**config.mk**
```make
export PLATFORM = ihp-sg13g2
export DESIGN_NAME = alu_result_fifo_flat
export DESIGN_NICKNAME = d
export VERILOG_FILES = /design/src/rtl/alu_result_fifo_if.sv /design/src/rtl/alu_result_fifo.sv /design/src/flat_wrapper.sv
export SDC_FILE = /design/constraint.sdc
export NUM_CORES = 1
export LEC_CHECK = 0
export ABC_AREA = 1
export BUFFER_PORTS_ARGS = -buffer_cell sg13g2_buf_2
export CORE_MARGIN = 24
export CORE_UTILIZATION = 42
export DETAILED_ROUTE_END_ITERATION = 8
export SETUP_SLACK_MARGIN = 0.02
export SYNTH_ARGS = -nofsm -noshare
export SYNTH_HDL_FRONTEND = slang
export SYNTH_SLANG_ARGS = --single-unit
```
**constraint.sdc**
```tcl
create_clock -name clk -period 3.6 [get_ports clk]
set_clock_uncertainty 0.15 [all_clocks]
set_input_delay 0.18 -clock clk [delete_from_list [all_inputs] [get_ports clk]]
set_output_delay 0.18 -clock clk [all_outputs]
set_load 0.005 [all_outputs]
```
**src/rtl/alu_result_fifo_if.sv**
```systemverilog
// alu_result_fifo_if
// Bundles the producer-side and consumer-side handshakes of the ALU result
// FIFO.
//   slave  : the FIFO itself. It takes in_* and out_ready, and drives
//            in_ready, out_* and count.
//   master : the environment around the FIFO, which is the ALU side plus
//            the consumer side.
// Parameters:
//   N     : operand MSB index. Operands are N+1 bits and results are N+2 bits.
//   DEPTH : number of FIFO entries.
interface alu_result_fifo_if #(
  parameter int N     = 63,
  parameter int DEPTH = 4
);
  localparam int CW = $clog2(DEPTH) + 1;

  logic          in_valid;
  logic          in_ready;
  logic [3:0]    in_opcode;
  logic [N:0]    in_b;
  logic [N+1:0]  in_y;
  logic          out_valid;
  logic          out_ready;
  logic [N+1:0]  out_y;
  logic          out_zero;
  logic          out_carry;
  logic          out_err;
  logic [CW-1:0] count;

  modport slave (
    input  in_valid, in_opcode, in_b, in_y, out_ready,
    output in_ready, out_valid, out_y, out_zero, out_carry, out_err, count
  );

  modport master (
    output in_valid, in_opcode, in_b, in_y, out_ready,
    input  in_ready, out_valid, out_y, out_zero, out_carry, out_err, count
  );
endinterface

```
**src/rtl/alu_result_fifo.sv**
```systemverilog
// alu_result_fifo
// Result stage that sits after the combinational ALU. Each accepted ALU
// result is stored in a small FIFO together with flags derived from the
// opcode (zero, carry, divide-by-zero). The stored entry is then handed to
// a consumer that may stall, using a valid/ready handshake. The flags are
// computed once, when the entry is written, so the consumer never needs
// the ALU inputs.
//
// Ports:
//   clk   : rising-edge clock.
//   rst_n : asynchronous, active-low reset.
//   bus   : alu_result_fifo_if.slave, which carries:
//           in_valid/in_ready/in_opcode/in_b/in_y   (ALU side)
//           out_valid/out_ready/out_y/out_zero/out_carry/out_err (consumer)
//           count (number of occupied entries)
//
// Optional feature: define ALU_RESULT_DIV0_EN to store divide-by-zero
// results (opcode 4'b0011 or 4'b0100 with in_b == 0) as y = 0, err = 1.
// Without it, out_err is tied to 0 and in_b is ignored.
module alu_result_fifo #(
  parameter int N     = 63,
  parameter int DEPTH = 4
) (
  input  logic              clk,
  input  logic              rst_n,
  alu_result_fifo_if.slave  bus
);
  localparam int PW = $clog2(DEPTH);
  localparam int CW = PW + 1;

  // Only add and sub produce a meaningful carry/borrow in bit N+1.
  function automatic logic carry_flag(input logic [3:0] op, input logic msb);
    logic c;
    case (op)
      4'b0000: c = msb;
      4'b0001: c = msb;
      default: c = 1'b0;
    endcase
    return c;
  endfunction

`ifdef ALU_RESULT_DIV0_EN
  // Divide (4'b0011) and modulo (4'b0100) are undefined when the divisor is zero.
  function automatic logic is_div0(input logic [3:0] op, input logic [N:0] b);
    logic d;
    case (op)
      4'b0011: d = (b == {(N+1){1'b0}});
      4'b0100: d = (b == {(N+1){1'b0}});
      default: d = 1'b0;
    endcase
    return d;
  endfunction
`endif

  logic [N+1:0]  mem_y_r [DEPTH];
  logic [DEPTH-1:0] mem_zero_r;
  logic [DEPTH-1:0] mem_carry_r;
  logic [PW-1:0] wr_ptr_r;
  logic [PW-1:0] rd_ptr_r;
  logic [CW-1:0] count_r;

  logic          in_ready_s;
  logic          out_valid_s;
  logic          push_s;
  logic          pop_s;
  logic [N+1:0]  wr_y_s;
  logic          wr_zero_s;
  logic          wr_carry_s;
  logic          wr_err_s;

  // in_ready is derived from count only, so it never depends on out_ready.
  assign in_ready_s  = (count_r < CW'(DEPTH));
  assign out_valid_s = (count_r != {CW{1'b0}});
  assign push_s      = bus.in_valid && in_ready_s;
  assign pop_s       = out_valid_s && bus.out_ready;

  // Build the entry to be written, including the divide-by-zero substitution.
  always_comb begin
    wr_y_s   = bus.in_y;
    wr_err_s = 1'b0;
`ifdef ALU_RESULT_DIV0_EN
    if (is_div0(bus.in_opcode, bus.in_b)) begin
      wr_y_s   = {(N+2){1'b0}};
      wr_err_s = 1'b1;
    end else begin
      wr_y_s   = bus.in_y;
      wr_err_s = 1'b0;
    end
`endif
    wr_zero_s  = (wr_y_s == {(N+2){1'b0}});
    wr_carry_s = carry_flag(bus.in_opcode, bus.in_y[N+1]);
  end

  // Pointer and occupancy bookkeeping. Pointers wrap naturally because DEPTH is a power of two.
  always_ff @(posedge clk or negedge rst_n) begin
    if (!rst_n) begin
      wr_ptr_r <= {PW{1'b0}};
      rd_ptr_r <= {PW{1'b0}};
      count_r  <= {CW{1'b0}};
    end else begin
      if (push_s) wr_ptr_r <= wr_ptr_r + PW'(1);
      if (pop_s)  rd_ptr_r <= rd_ptr_r + PW'(1);
      case ({push_s, pop_s})
        2'b10:   count_r <= count_r + CW'(1);
        2'b01:   count_r <= count_r - CW'(1);
        default: count_r <= count_r;
      endcase
    end
  end

  // Entry storage. It is cleared on reset so that the head reads as zero while empty.
  always_ff @(posedge clk or negedge rst_n) begin
    if (!rst_n) begin
      for (int i = 0; i < DEPTH; i++) begin
        mem_y_r[i] <= {(N+2){1'b0}};
      end
      mem_zero_r  <= {DEPTH{1'b0}};
      mem_carry_r <= {DEPTH{1'b0}};
    end else if (push_s) begin
      mem_y_r[wr_ptr_r]     <= wr_y_s;
      mem_zero_r[wr_ptr_r]  <= wr_zero_s;
      mem_carry_r[wr_ptr_r] <= wr_carry_s;
    end
  end

`ifdef ALU_RESULT_DIV0_EN
  logic [DEPTH-1:0] mem_err_r;

  // Divide-by-zero flag storage, kept alongside the other entry fields.
  always_ff @(posedge clk or negedge rst_n) begin
    if (!rst_n) begin
      mem_err_r <= {DEPTH{1'b0}};
    end else if (push_s) begin
      mem_err_r[wr_ptr_r] <= wr_err_s;
    end
  end

  assign bus.out_err = mem_err_r[rd_ptr_r];
`else
  // Without the feature, in_b and the computed err bit have no consumer.
  logic unused_s;
  assign unused_s    = ^{bus.in_b, wr_err_s};
  assign bus.out_err = 1'b0;
`endif

  assign bus.in_ready  = in_ready_s;
  assign bus.out_valid = out_valid_s;
  assign bus.count     = count_r;
  assign bus.out_y     = mem_y_r[rd_ptr_r];
  assign bus.out_zero  = mem_zero_r[rd_ptr_r];
  assign bus.out_carry = mem_carry_r[rd_ptr_r];
endmodule

```
**src/flat_wrapper.sv**
```systemverilog
// flat-port wrapper written by rule: the top's interface ports become plain ports
module alu_result_fifo_flat 
#(
  parameter int N     = 63,
  parameter int DEPTH = 4
)
  (clk, rst_n, bus_in_valid, bus_in_opcode, bus_in_b, bus_in_y, bus_out_ready, bus_in_ready, bus_out_valid, bus_out_y, bus_out_zero, bus_out_carry, bus_out_err, bus_count);
  alu_result_fifo_if #(.N(N), .DEPTH(DEPTH)) bus_i ();
  input  logic clk;
  input  logic rst_n;
  input wire logic [$bits(bus_i.in_valid)-1:0] bus_in_valid;
  input wire logic [$bits(bus_i.in_opcode)-1:0] bus_in_opcode;
  input wire logic [$bits(bus_i.in_b)-1:0] bus_in_b;
  input wire logic [$bits(bus_i.in_y)-1:0] bus_in_y;
  input wire logic [$bits(bus_i.out_ready)-1:0] bus_out_ready;
  output wire logic [$bits(bus_i.in_ready)-1:0] bus_in_ready;
  output wire logic [$bits(bus_i.out_valid)-1:0] bus_out_valid;
  output wire logic [$bits(bus_i.out_y)-1:0] bus_out_y;
  output wire logic [$bits(bus_i.out_zero)-1:0] bus_out_zero;
  output wire logic [$bits(bus_i.out_carry)-1:0] bus_out_carry;
  output wire logic [$bits(bus_i.out_err)-1:0] bus_out_err;
  output wire logic [$bits(bus_i.count)-1:0] bus_count;
  assign bus_i.in_valid = bus_in_valid;
  assign bus_i.in_opcode = bus_in_opcode;
  assign bus_i.in_b = bus_in_b;
  assign bus_i.in_y = bus_in_y;
  assign bus_i.out_ready = bus_out_ready;
  assign bus_in_ready = bus_i.in_ready;
  assign bus_out_valid = bus_i.out_valid;
  assign bus_out_y = bus_i.out_y;
  assign bus_out_zero = bus_i.out_zero;
  assign bus_out_carry = bus_i.out_carry;
  assign bus_out_err = bus_i.out_err;
  assign bus_count = bus_i.count;
  alu_result_fifo #(.N(N), .DEPTH(DEPTH)) u_core (.clk(clk), .rst_n(rst_n), .bus(bus_i));
endmodule
```
**ihp-sg13g2_excerpts/config.mk**
```make
# Excerpt of ihp-sg13g2/config.mk
# The design's config.mk overrides what is set with ?=.
export DONT_USE_CELLS += \
sg13g2_lgcp_1 \
sg13g2_sighold \
sg13g2_slgcp_1 \
sg13g2_dfrbp_2
export IO_PLACER_V ?= Metal2
export IO_PLACER_H ?= Metal3
export MIN_ROUTING_LAYER    ?= Metal2
export MAX_ROUTING_LAYER    ?= Metal5
```
**ihp-sg13g2_excerpts/tech.lef**
```lef
# Excerpt of ihp-sg13g2/lef/sg13g2_tech.lef
LAYER Metal2
  TYPE ROUTING ;
  DIRECTION VERTICAL ;
  PITCH 0.48 ;
  WIDTH 0.20 ;
END Metal2
LAYER Metal3
  TYPE ROUTING ;
  DIRECTION HORIZONTAL ;
  PITCH 0.42 ;
  WIDTH 0.20 ;
END Metal3
LAYER Metal4
  TYPE ROUTING ;
  DIRECTION VERTICAL ;
  PITCH 0.48 ;
  WIDTH 0.20 ;
END Metal4
LAYER Metal5
  TYPE ROUTING ;
  DIRECTION HORIZONTAL ;
  PITCH 0.42 ;
  WIDTH 0.20 ;
END Metal5
# Excerpt of ihp-sg13g2/lef/sg13g2_stdcell.lef
SITE CoreSite
  CLASS CORE ;
  SIZE 0.48 BY 3.78 ;
END CoreSite
```
**ihp-sg13g2_excerpts/setRC.tcl**
```tcl
# Excerpt of ihp-sg13g2/setRC.tcl
# Resistance in kohm and capacitance in pF, per um of wire. Final timing uses extracted values instead.
set_layer_rc -layer Metal2 -resistance 2.53519E-03 -capacitance 1.69121E-04
set_layer_rc -layer Metal3 -resistance 1.54329E-03 -capacitance 1.82832E-04
set_layer_rc -layer Metal4 -resistance 6.31424E-04 -capacitance 1.66454E-04
set_layer_rc -layer Metal5 -resistance 6.84051E-04 -capacitance 8.57431E-05
set_wire_rc -signal -resistance 2.07259E-03 -capacitance 1.73072E-04
set_wire_rc -clock -resistance 2.48603E-03 -capacitance 1.44812E-04
```
**ihp-sg13g2_excerpts/cells.lib**
```liberty
/* Parts of the Liberty data used for synthesis and timing (excerpt, values as in the source). It
   holds, for a selection of cell families, the type with the most total area after synthesis of run
   1. Some cells of the worst setup path after synthesis of run 1 are included. Some of that path's
   arcs have their delay table, in full. Further tables are examples, with their first few index
   points only. Other cells, attributes and tables are omitted. */
/* ihp-sg13g2/lib/sg13g2_stdcell_typ_1p20V_25C.lib */
library (sg13g2_stdcell_typ_1p20V_25C) {
  delay_model : table_lookup;
  capacitive_load_unit (1,pf);
  leakage_power_unit : "1pW";
  time_unit : "1ns";
  voltage_unit : "1V";
  input_threshold_pct_fall : 50;
  input_threshold_pct_rise : 50;
  nom_temperature : 25;
  nom_voltage : 1.2;
  output_threshold_pct_fall : 50;
  output_threshold_pct_rise : 50;
  slew_lower_threshold_pct_fall : 20;
  slew_lower_threshold_pct_rise : 20;
  slew_upper_threshold_pct_fall : 80;
  slew_upper_threshold_pct_rise : 80;
  operating_conditions (sg13g2_stdcell_typ_1p20V_25C) {
    process : 1;
    temperature : 25;
    voltage : 1.2;
  }
  power_lut_template (POWER_7x7ds1) {
    variable_1 : input_transition_time;
    variable_2 : total_output_net_capacitance;
  }
  lu_table_template (TIMING_DELAY_7x7ds1) {
    variable_1 : input_net_transition;
    variable_2 : total_output_net_capacitance;
  }
  power_lut_template (passive_POWER_7x1ds1) {
    variable_1 : input_transition_time;
  }
  cell (sg13g2_a21oi_1) {
    area : 9.072;
    cell_leakage_power : 114.477;
    pin (Y) {
      direction : "output";
      function : "!((A1*A2)+B1)";
    }
    pin (A1) {
      direction : "input";
      capacitance : 0.00301392;
      rise_capacitance : 0.00298592;
      fall_capacitance : 0.00304192;
    }
    pin (A2) {
      direction : "input";
      capacitance : 0.00304949;
      rise_capacitance : 0.00309582;
      fall_capacitance : 0.00300316;
    }
    pin (B1) {
      direction : "input";
      capacitance : 0.00287829;
      rise_capacitance : 0.0029488;
      fall_capacitance : 0.00280779;
    }
  }
  cell (sg13g2_buf_8) {
    area : 23.5872;
    pin (X) {
      direction : "output";
      function : "A";
      timing () {
        related_pin : "A";
        timing_sense : positive_unate;
        timing_type : combinational;
        cell_rise (TIMING_DELAY_7x7ds1) {
          index_1 ("0.0186, 0.0966, 0.174, 0.3294, 0.6408, 1.263, 2.5074");
          index_2 ("0.001, 0.1872, 0.312, 0.5184, 0.864, 1.44, 2.4");
          values ( \
            "0.0558704, 0.128711, 0.172578, 0.244419, 0.365035, 0.565099, 0.898737", \
            "0.0936785, 0.167695, 0.211413, 0.283443, 0.403843, 0.604508, 0.938082", \
            "0.118276, 0.194256, 0.23788, 0.309986, 0.430223, 0.630608, 0.964049", \
            "0.153844, 0.234287, 0.277558, 0.348997, 0.468887, 0.668695, 1.00243", \
            "0.202884, 0.292883, 0.335451, 0.406911, 0.526009, 0.725633, 1.05896", \
            "0.269509, 0.377137, 0.419155, 0.489546, 0.608051, 0.806617, 1.13888", \
            "0.359444, 0.487487, 0.536873, 0.606497, 0.725066, 0.923544, 1.25452" \
          );
        }
      }
    }
    pin (A) {
      direction : "input";
      capacitance : 0.00856578;
      rise_capacitance : 0.00870885;
      fall_capacitance : 0.00842272;
    }
  }
  cell (sg13g2_dfrbpq_1) {
    area : 48.9888;
    cell_leakage_power : 510.516;
    pin (Q) {
      direction : "output";
      function : "IQ";
    }
    pin (CLK) {
      direction : "input";
      capacitance : 0.00276968;
      rise_capacitance : 0.00296935;
      fall_capacitance : 0.00253673;
      internal_power () {
        rise_power (passive_POWER_7x1ds1) {
          index_1 ("0.0186, 0.0966");
          values ( \
            "0.0110468, 0.0106605" \
          );
        }
      }
    }
    pin (D) {
      direction : "input";
      capacitance : 0.00141962;
      rise_capacitance : 0.00140953;
      fall_capacitance : 0.00142972;
    }
    pin (RESET_B) {
      direction : "input";
      capacitance : 0.00508666;
      rise_capacitance : 0.00509659;
      fall_capacitance : 0.00507838;
    }
    ff (IQ,IQN) {
      clear : "RESET_B'";
      clocked_on : "CLK";
      next_state : "D";
    }
  }
  cell (sg13g2_inv_8) {
    area : 18.144;
    pin (Y) {
      direction : "output";
      function : "!(A)";
      timing () {
        related_pin : "A";
        timing_sense : negative_unate;
        timing_type : combinational;
        cell_rise (TIMING_DELAY_7x7ds1) {
          index_1 ("0.0186, 0.0966, 0.174, 0.3294, 0.6408, 1.263, 2.5074");
          index_2 ("0.001, 0.1872, 0.312, 0.5184, 0.864, 1.44, 2.4");
          values ( \
            "0.0163317, 0.0846279, 0.12808, 0.199868, 0.319812, 0.520044, 0.853016", \
            "0.0300496, 0.127015, 0.172225, 0.244338, 0.364367, 0.565383, 0.897713", \
            "0.0366033, 0.160663, 0.211124, 0.285928, 0.406703, 0.606652, 0.940107", \
            "0.0441293, 0.212411, 0.276005, 0.363332, 0.492021, 0.694798, 1.02802", \
            "0.0523154, 0.28743, 0.373348, 0.487656, 0.642536, 0.864862, 1.20697", \
            "0.0593359, 0.384414, 0.507394, 0.663035, 0.869787, 1.14378, 1.53119", \
            "0.062054, 0.504316, 0.679407, 0.904246, 1.1909, 1.56416, 2.05753" \
          );
        }
      }
    }
    pin (A) {
      direction : "input";
      capacitance : 0.0224507;
      rise_capacitance : 0.0228521;
      fall_capacitance : 0.0220493;
    }
  }
  cell (sg13g2_nand2_1) {
    area : 7.2576;
    cell_leakage_power : 81.2456;
    pin (Y) {
      direction : "output";
      function : "!(A*B)";
      internal_power () {
        related_pin : "B";
        rise_power (POWER_7x7ds1) {
          index_1 ("0.0186, 0.0966, 0.174");
          index_2 ("0.001, 0.0234");
          values ( \
            "0.00191815, 0.00206323", \
            "0.00176814, 0.00192937", \
            "0.00188254, 0.00186873" \
          );
        }
      }
    }
    pin (A) {
      direction : "input";
      capacitance : 0.00288593;
      rise_capacitance : 0.00292764;
      fall_capacitance : 0.00284422;
    }
    pin (B) {
      direction : "input";
      capacitance : 0.00297812;
      rise_capacitance : 0.00309603;
      fall_capacitance : 0.0028602;
    }
  }
  cell (sg13g2_nand2_2) {
    area : 10.8864;
    pin (Y) {
      direction : "output";
      function : "!(A*B)";
      timing () {
        related_pin : "A";
        timing_sense : negative_unate;
        timing_type : combinational;
        cell_fall (TIMING_DELAY_7x7ds1) {
          index_1 ("0.0186, 0.0966, 0.174, 0.3294, 0.6408, 1.263, 2.5074");
          index_2 ("0.001, 0.0468, 0.078, 0.1296, 0.216, 0.36, 0.6");
          values ( \
            "0.027759, 0.128487, 0.194985, 0.3049, 0.488909, 0.795165, 1.30555", \
            "0.0486642, 0.169885, 0.237191, 0.347275, 0.531201, 0.837848, 1.34838", \
            "0.0604594, 0.205843, 0.277278, 0.388975, 0.572965, 0.879277, 1.39052", \
            "0.0763355, 0.262417, 0.345925, 0.467489, 0.655471, 0.962134, 1.4726", \
            "0.099341, 0.346731, 0.452737, 0.598365, 0.809961, 1.12933, 1.64114", \
            "0.131764, 0.467953, 0.607116, 0.796369, 1.05556, 1.42464, 1.97195", \
            "0.178595, 0.631576, 0.82412, 1.07624, 1.41814, 1.88283, 2.53313" \
          );
        }
      }
    }
    pin (A) {
      direction : "input";
      capacitance : 0.00559162;
      rise_capacitance : 0.00568422;
      fall_capacitance : 0.00549903;
    }
    pin (B) {
      direction : "input";
      capacitance : 0.00571313;
      rise_capacitance : 0.00595231;
      fall_capacitance : 0.00547395;
    }
  }
  cell (sg13g2_nor2_1) {
    area : 7.2576;
    cell_leakage_power : 82.9235;
    pin (Y) {
      direction : "output";
      function : "!(A+B)";
    }
    pin (A) {
      direction : "input";
      capacitance : 0.00304068;
      rise_capacitance : 0.00301218;
      fall_capacitance : 0.00306918;
    }
    pin (B) {
      direction : "input";
      capacitance : 0.00291906;
      rise_capacitance : 0.00299277;
      fall_capacitance : 0.00284534;
    }
  }
  cell (sg13g2_o21ai_1) {
    area : 9.072;
    cell_leakage_power : 126.64;
    pin (Y) {
      direction : "output";
      function : "!((A1+A2)*B1)";
    }
    pin (A1) {
      direction : "input";
      capacitance : 0.00337155;
      rise_capacitance : 0.00346418;
      fall_capacitance : 0.00327892;
    }
    pin (A2) {
      direction : "input";
      capacitance : 0.0033406;
      rise_capacitance : 0.00352754;
      fall_capacitance : 0.00315366;
    }
    pin (B1) {
      direction : "input";
      capacitance : 0.00320963;
      rise_capacitance : 0.00329962;
      fall_capacitance : 0.00311964;
    }
  }
}
```
* The excerpt's cells in the synthesized netlist of run 1 *
cells by type
  library cell                   number  total area (µm²)
  dfrbpq_1                       275     13471.9
  nand2_1                        296     2148.2
  a21oi_1                        227     2059.3
  o21ai_1                        134     1215.6
  nor2_1                         165     1197.5
  buf_8                          24      566.1
  nand2_2                        2       21.8
  inv_8                          1       18.1
  types not in the excerpt (20)  288     3000.3
  all cells                      1412    23698.9

* Cell delays on the worst setup path before layout of run 1 *
Ideal clock, no wire load.

start of the path
  path type = register -> register
  clock arrival at the launching flip-flop = 0.0000 ns

arc by arc
  library cell  pins    transitions  input transition (ns)  load capacitance (pF)  arc delay (ns)
  dfrbpq_1      CLK->Q  rise->fall   0.0000                 0.0270                 0.2082
  inv_8         A->Y    fall->rise   0.0896                 0.0170                 0.0369
  nand2_2       A->Y    rise->fall   0.0289                 0.0189                 0.0710
  inv_4         A->Y    fall->rise   0.0685                 0.0178                 0.0414
  nand2_2       A->Y    rise->fall   0.0342                 0.0223                 0.0807
  nor2_2        B->Y    fall->rise   0.0813                 0.0087                 0.0748
  buf_8         A->X    rise->rise   0.0640                 0.0609                 0.1015
  buf_16        A->X    rise->rise   0.0450                 0.0952                 0.0874
  mux2_2        S->X    rise->fall   0.0384                 0.0014                 0.1692

end of the path
  arrival = 0.8711 ns
  data required time = 3.3269 ns
  slack = 2.4558 ns

==> impl_metrics.ini, run 1 <==
[status]
status = completed

[grt]
antenna_found_initial = 0
grt_first_pass_wirelength_um = 76000
grt_pass1_vias = 11285
grt_remaining_overflow = 0
grt_max_degree = 9
track_usage = 0.0781

[critical_path]
worstPathArrival_ps = 2030
ff2ff_setup_slack_ps = 1690
crit_fanout = 8
start_kind = flip-flop
end_kind = output pin
crit_type = reg2out
reg2reg_depth = 11
r2r_start = u_core.bus.count[2]
required_ps = 3270
rr_endpoint = u_core.mem_y_r[7]

[pwr]
finalPower_mw = 12.6
p_leak_nw = 1900
ir_drop_v = 0.00606
cellPowerDensity_mw_per_mm2 = 448

[clock_network]
cts_setup_buffers = 0
cts.path.max_buffers = 3
clock_latency_ps = 300
cts.sinks = 275
htree_levels = 3
cts_buffers = 44
cts_root_buffer = buf_8
path_clk_slew_ps = 30
cts_tree = done

[drt]
vias = 10827
drc = 0
wl_metal4_um = 583
wl_metal2_um = 25800
vias_per_cell = 6.16
wl_per_cell_um = 27.8
routed_wl_um = 49000
drt_first_pass_iters = 4
drtAntennaViolNets = 0
drt_iter0_drc = 522
dr_wl_metal3_um = 22600

[cells_and_area]
final_common_cell = nand2_1
drive_gt1_frac = 0.138
area_delta_synth_final_pct = 18.3
layout.nets = 1892
diodes = 0
layoutNonFillerInstCount = 1759
final_cell_mix = 296 x nand2_1, 275 x dfrbpq_1, 227 x a21oi_1
n_fill_cell = 3155

[floorplan]
core_area_sq_mm = 0.0556
dieArea_sq_mm = 0.0815
pin_count = 210
die_w_um = 286
start_util = 0.427
die_y_um = 286
taps = 0
rows = 62

[synth]
syn-cell-area_sq_mm = 0.0237
synthCells = 1412
synth_compound_area_frac = 0.192
seq_area_frac_synth = 0.568
synth_area_per_cell_sq_um = 16.8
synth_xor_area_frac = 0.00367
synth_nets = 1549
synth.distinct_cells = 28
synth_mux_area_frac = 0.00322
ys_seq_elements = 275
ys.flop_type = dfrbpq_1
yosys_warnings = 1
synth_comb_area_leader = compound AO/OA/AOI/OAI gates
synthSimpleGateAreaFrac = 0.149

[timing]
tns_ps = 0
fin_crit_sh = 0.655
hold_slack_ps = 11.0
drv_slew = 0
drv_fanout = 0
setup_viol = 0
grt_setup_unrepaired = false
slew-limit-headroom = 0.899
max_freq_mhz = 424
hold_viol = 0
worstMarginPinSlew_ps = 254
period_needed_ps = 2360

[worst_hold_path]
whs_path_depth = 3
whs_endpoint = u_core.mem_y_r[141]
hp-class = in2reg
min-delay-start = bus_in_y[11]

[run]
max_cap_violations = 0

[place]
gp_congestion = 0.518
dp_cells = 1640
dp_hpwl_um = 37500
port_buffers = 143
flip-flops by register name, indices dropped and copies added (netlist names):
signal and count:
u_core.bus.count 3, u_core.mem_carry_r 4, u_core.mem_y_r 260, u_core.mem_zero_r 4, u_core.rd_ptr_r 2, u_core.wr_ptr_r 2
power breakdown:
group          internal, mW  switching [mW]
Sequential             6.03           0.479
Combinational          1.33            1.96
Clock                  1.83           0.921
Total                  9.19            3.37
metrics by stage:
step / instance area (sq um) / util / worst slack [ps]
floorplan: 23700 / - / 2460
global placement: 24800 / 0.447 / 1600
detailed placement: 24800 / 0.447 / 1570
CTS: 28000 / 0.505 / 1220
global route: 28000 / 0.505 / 1040
finish: 28000 / 0.505 / 1240
cell usage after synthesis (2+ instances only):
cell type  count  area share
buf_8         24       0.024
o21ai_1      134       0.051
buf_16         6       0.011
a21oi_1      227       0.087
buf_4         18       0.011
nor2_2         5      0.0023
nor2_1       165       0.051
nand4_1        5      0.0023
nand3_1        4      0.0015
buf_2         12      0.0046
buf_1         46       0.014
mux2_2         2      0.0017
mux2_1         2      0.0015
nand2_2        2     0.00092
nand2_1      296       0.091
xor2_1         2      0.0012
xnor2_1        4      0.0024
inv_1         71       0.016
a21oi_2       37       0.023
a22oi_1       68       0.031
dfrbpq_1     275        0.57
layout make-up:
class	instances	area (sq um)	share of cell area
Clock buffer	50	2070	0.0739
Tie cell	1	7.26	0.000259
Multi-Input combinational cell	956	8260	0.294
Timing Repair Buffer	403	3810	0.136
Inverter	74	423	0.0151
Sequential cell	275	13500	0.480
logic make-up (layout without fill, tap and decap cells):
logic type | after synthesis | count (layout)
other | 1 | 1
buffers and inverters | 180 | 527
flip-flops | 275 | 275
AND/OR/NAND/NOR | 480 | 480
XOR/XNOR | 6 | 6
multiplexers | 4 | 4
AO/OA/AOI/OAI | 466 | 466
worst max-delay path by stage:
stage	startpoint	to
after CTS	u_core.rd_ptr_r[0]	bus_out_y[26]
after detailed placement	u_core.rd_ptr_r[0]	bus_out_y[26]
after global placement	u_core.rd_ptr_r[0]	bus_out_y[26]
final	u_core.rd_ptr_r[0]	bus_out_y[26]
after global routing	u_core.rd_ptr_r[0]	bus_out_y[26]
after floorplan	u_core.bus.count[2]	u_core.mem_carry_r[1]
layer usage:
| layer | share of wire | track usage |
|---|---|---|
| Metal2 | 0.53 | 0.188 |
| Metal3 | 0.46 | 0.130 |
| Metal4 | 0.012 | 0 |
| Metal5 | 0 | 0 |
timing repair:
item / 4_1_cts / 5_1_grt
endpoints found under the hold margin: 244 / 0
gates resized for setup: 0 / 0
hold buffers: 69 / 0
critical path, stage by stage (launching register included):
cell      delay [ps]
dfrbpq_1         270
buf_1            220
buf_1            180
buf_1            170
buf_1            200
buf_1            160
buf_1            180
a21oi_1          100
a22oi_1          120
buf_2            110
Note: power is estimated with default switching activity, not from simulation.
==> run 2: changes to the inputs <==
--- a/config.mk
+++ b/config.mk
@@ -10,6 +10,7 @@
 export CORE_MARGIN = 24
 export CORE_UTILIZATION = 42
 export DETAILED_ROUTE_END_ITERATION = 8
+export PLACE_DENSITY = 0.66
 export SETUP_SLACK_MARGIN = 0.02
 export SYNTH_ARGS = -nofsm -noshare
 export SYNTH_HDL_FRONTEND = slang
==> constraint.sdc (replaced) <==
create_clock -name clk -period 1.9 [get_ports clk]
set_clock_uncertainty 0.15 [all_clocks]
set_input_delay 0.095 -clock clk [delete_from_list [all_inputs] [get_ports clk]]
set_output_delay 0.095 -clock clk [all_outputs]
set_load 0.005 [all_outputs]
==> impl_metrics.ini, run 2 (synthesis gave the netlist of run 1 again) <==
[status]
status = completed

[floorplan]
rows = 62
start_util = 0.427
core_area_sq_mm = 0.0556
die_w_um = 286
taps = 0
die_y_um = 286
pin_count = 210
dieArea_sq_mm = 0.0815

[grt]
grt_pass1_vias = 11408
grt_max_degree = 9
antenna_found_initial = 0
track_usage = 0.0794
grt_first_pass_wirelength_um = 77100
grt_remaining_overflow = 0

[cells_and_area]
largest_reg_flops = 260
fin_util = 0.512
regMostFlops = u_core.mem_y_r
area_delta_synth_final_pct = 20.1
final_cell_mix = 296 x nand2_1, 274 x dfrbpq_1, 227 x a21oi_1
largestRegisters = u_core.mem_y_r x260, u_core.mem_carry_r x4, u_core.mem_zero_r x4
final_common_cell = nand2_1
drive_gt1_frac = 0.153
layout.nets = 1919
diodes = 0

[drt]
wl_metal4_um = 870
vias_per_cell = 6.10
drt_iter0_drc = 591
wl_per_cell_um = 27.9
drt_first_pass_iters = 5
drtAntennaViolNets = 0
dr_wl_metal3_um = 23200
drc = 0
vias = 10895
routed_wl_um = 49800
wl_metal2_um = 25700

[clock_network]
cts.sinks = 275
cts.path.max_buffers = 3
cts_tree = done
clock_latency_ps = 300
htree_levels = 3
cts_buffers = 44
path_clk_slew_ps = 30
cts_root_buffer = buf_8

[timing]
hold_viol = 0
grt_setup_unrepaired = false
fin_crit_sh = 0.906
drv_fanout = 0
setup_viol = 0
max_freq_mhz = 581
slew-limit-headroom = 0.882
tns_ps = 0
period_needed_ps = 1720
drv_slew = 0
worstMarginPinSlew_ps = 295

[pwr]
p_sw_frac = 0.268
cellPowerDensity_mw_per_mm2 = 843
combPwrFrac = 0.268
p_int_mw = 17.6
pwr-share-seq = 0.514
switching_power_mw = 6.42
clkPwrFrac = 0.218
ir_drop_v = 0.0190
p_leak_nw = 1890

[critical_path]
crit_fanout = 8
required_ps = 1650
start_kind = flip-flop
ff2ff_setup_slack_ps = 360
crit_type = reg2out
worstPathArrival_ps = 1480
end_kind = output pin

[run]
max_cap_violations = 0

[place]
dp_hpwl_um = 37600
gp_congestion = 0.512
port_buffers = 143

[worst_hold_path]
hp-class = in2async
-- run 2: cell count changes in the layout (fill, tap and decap cells not counted), sizes merged --
| cell | previous run | this run |
|---|---|---|
| buf | 384 | 411 |
-- run 2: power by group through the flow --
stage	registers (mW)	logic, mW	clock network, mW
finish	12.3	6.44	5.23
global route	12.5	7.29	5.46
global placement	12.3	6.27	0
CTS	12.3	6.53	5.26
floorplan	12.1	3.98	0
detailed placement	12.4	6.41	0
-- run 2: final timing paths --
check                      cells past startpoint           startpoint             endpoint
max                                            5   u_core.rd_ptr_r[1]        bus_out_y[59]
min                                            2                rst_n   u_core.mem_y_r[43]
max reg2reg                                    9  u_core.bus.count[2]  u_core.mem_y_r[130]
min reg2reg                                    2  u_core.mem_y_r[204]  u_core.mem_y_r[204]
max in group asynchronous                      5                rst_n   u_core.mem_y_r[59]
min in group clk                               2  u_core.mem_y_r[204]  u_core.mem_y_r[204]
-- run 2: repair_timing --
action	CTS	global route
setup endpoints to repair	0	17
hold endpoints to repair	271	0
hold buffers	69	0
gates resized for setup	0	2
setup buffers	0	0
-- run 2: worst max-delay path: stages, from the launching register on --
cell and delay [ps]:
dfrbpq_1 300, buf_1 300, buf_1 210, a21oi_1 60, a22oi_1 170, buf_2 130
-- run 2: per-stage QoR --
step	cell area [sq um]	std cells	setup WS, ps	hold slack (ps)	total power, mW
floorplan	23700	1412	756	42.0	16.1
global placement	25300	1666	383	128	18.6
global route	28500	1786	28.7	80.2	25.3
finish	28500	1786	178	94.8	24.0
CTS	28500	1786	62.7	69.3	24.1
detailed placement	25300	1667	345	131	18.8
-- run 2: layer usage --
metal	track usage	part of all wire
Metal2	0.190	0.52
Metal3	0.133	0.47
Metal4	0	0.017
Metal5	0	0
-- run 2: layout make-up --
type	count	area (sq um)
timing repair buffer	430	4230
clock buffer	50	2070
inverter	74	423
multi-input combinational	956	8260
sequential	275	13500
tie	1	7.26
fill	3103	27100
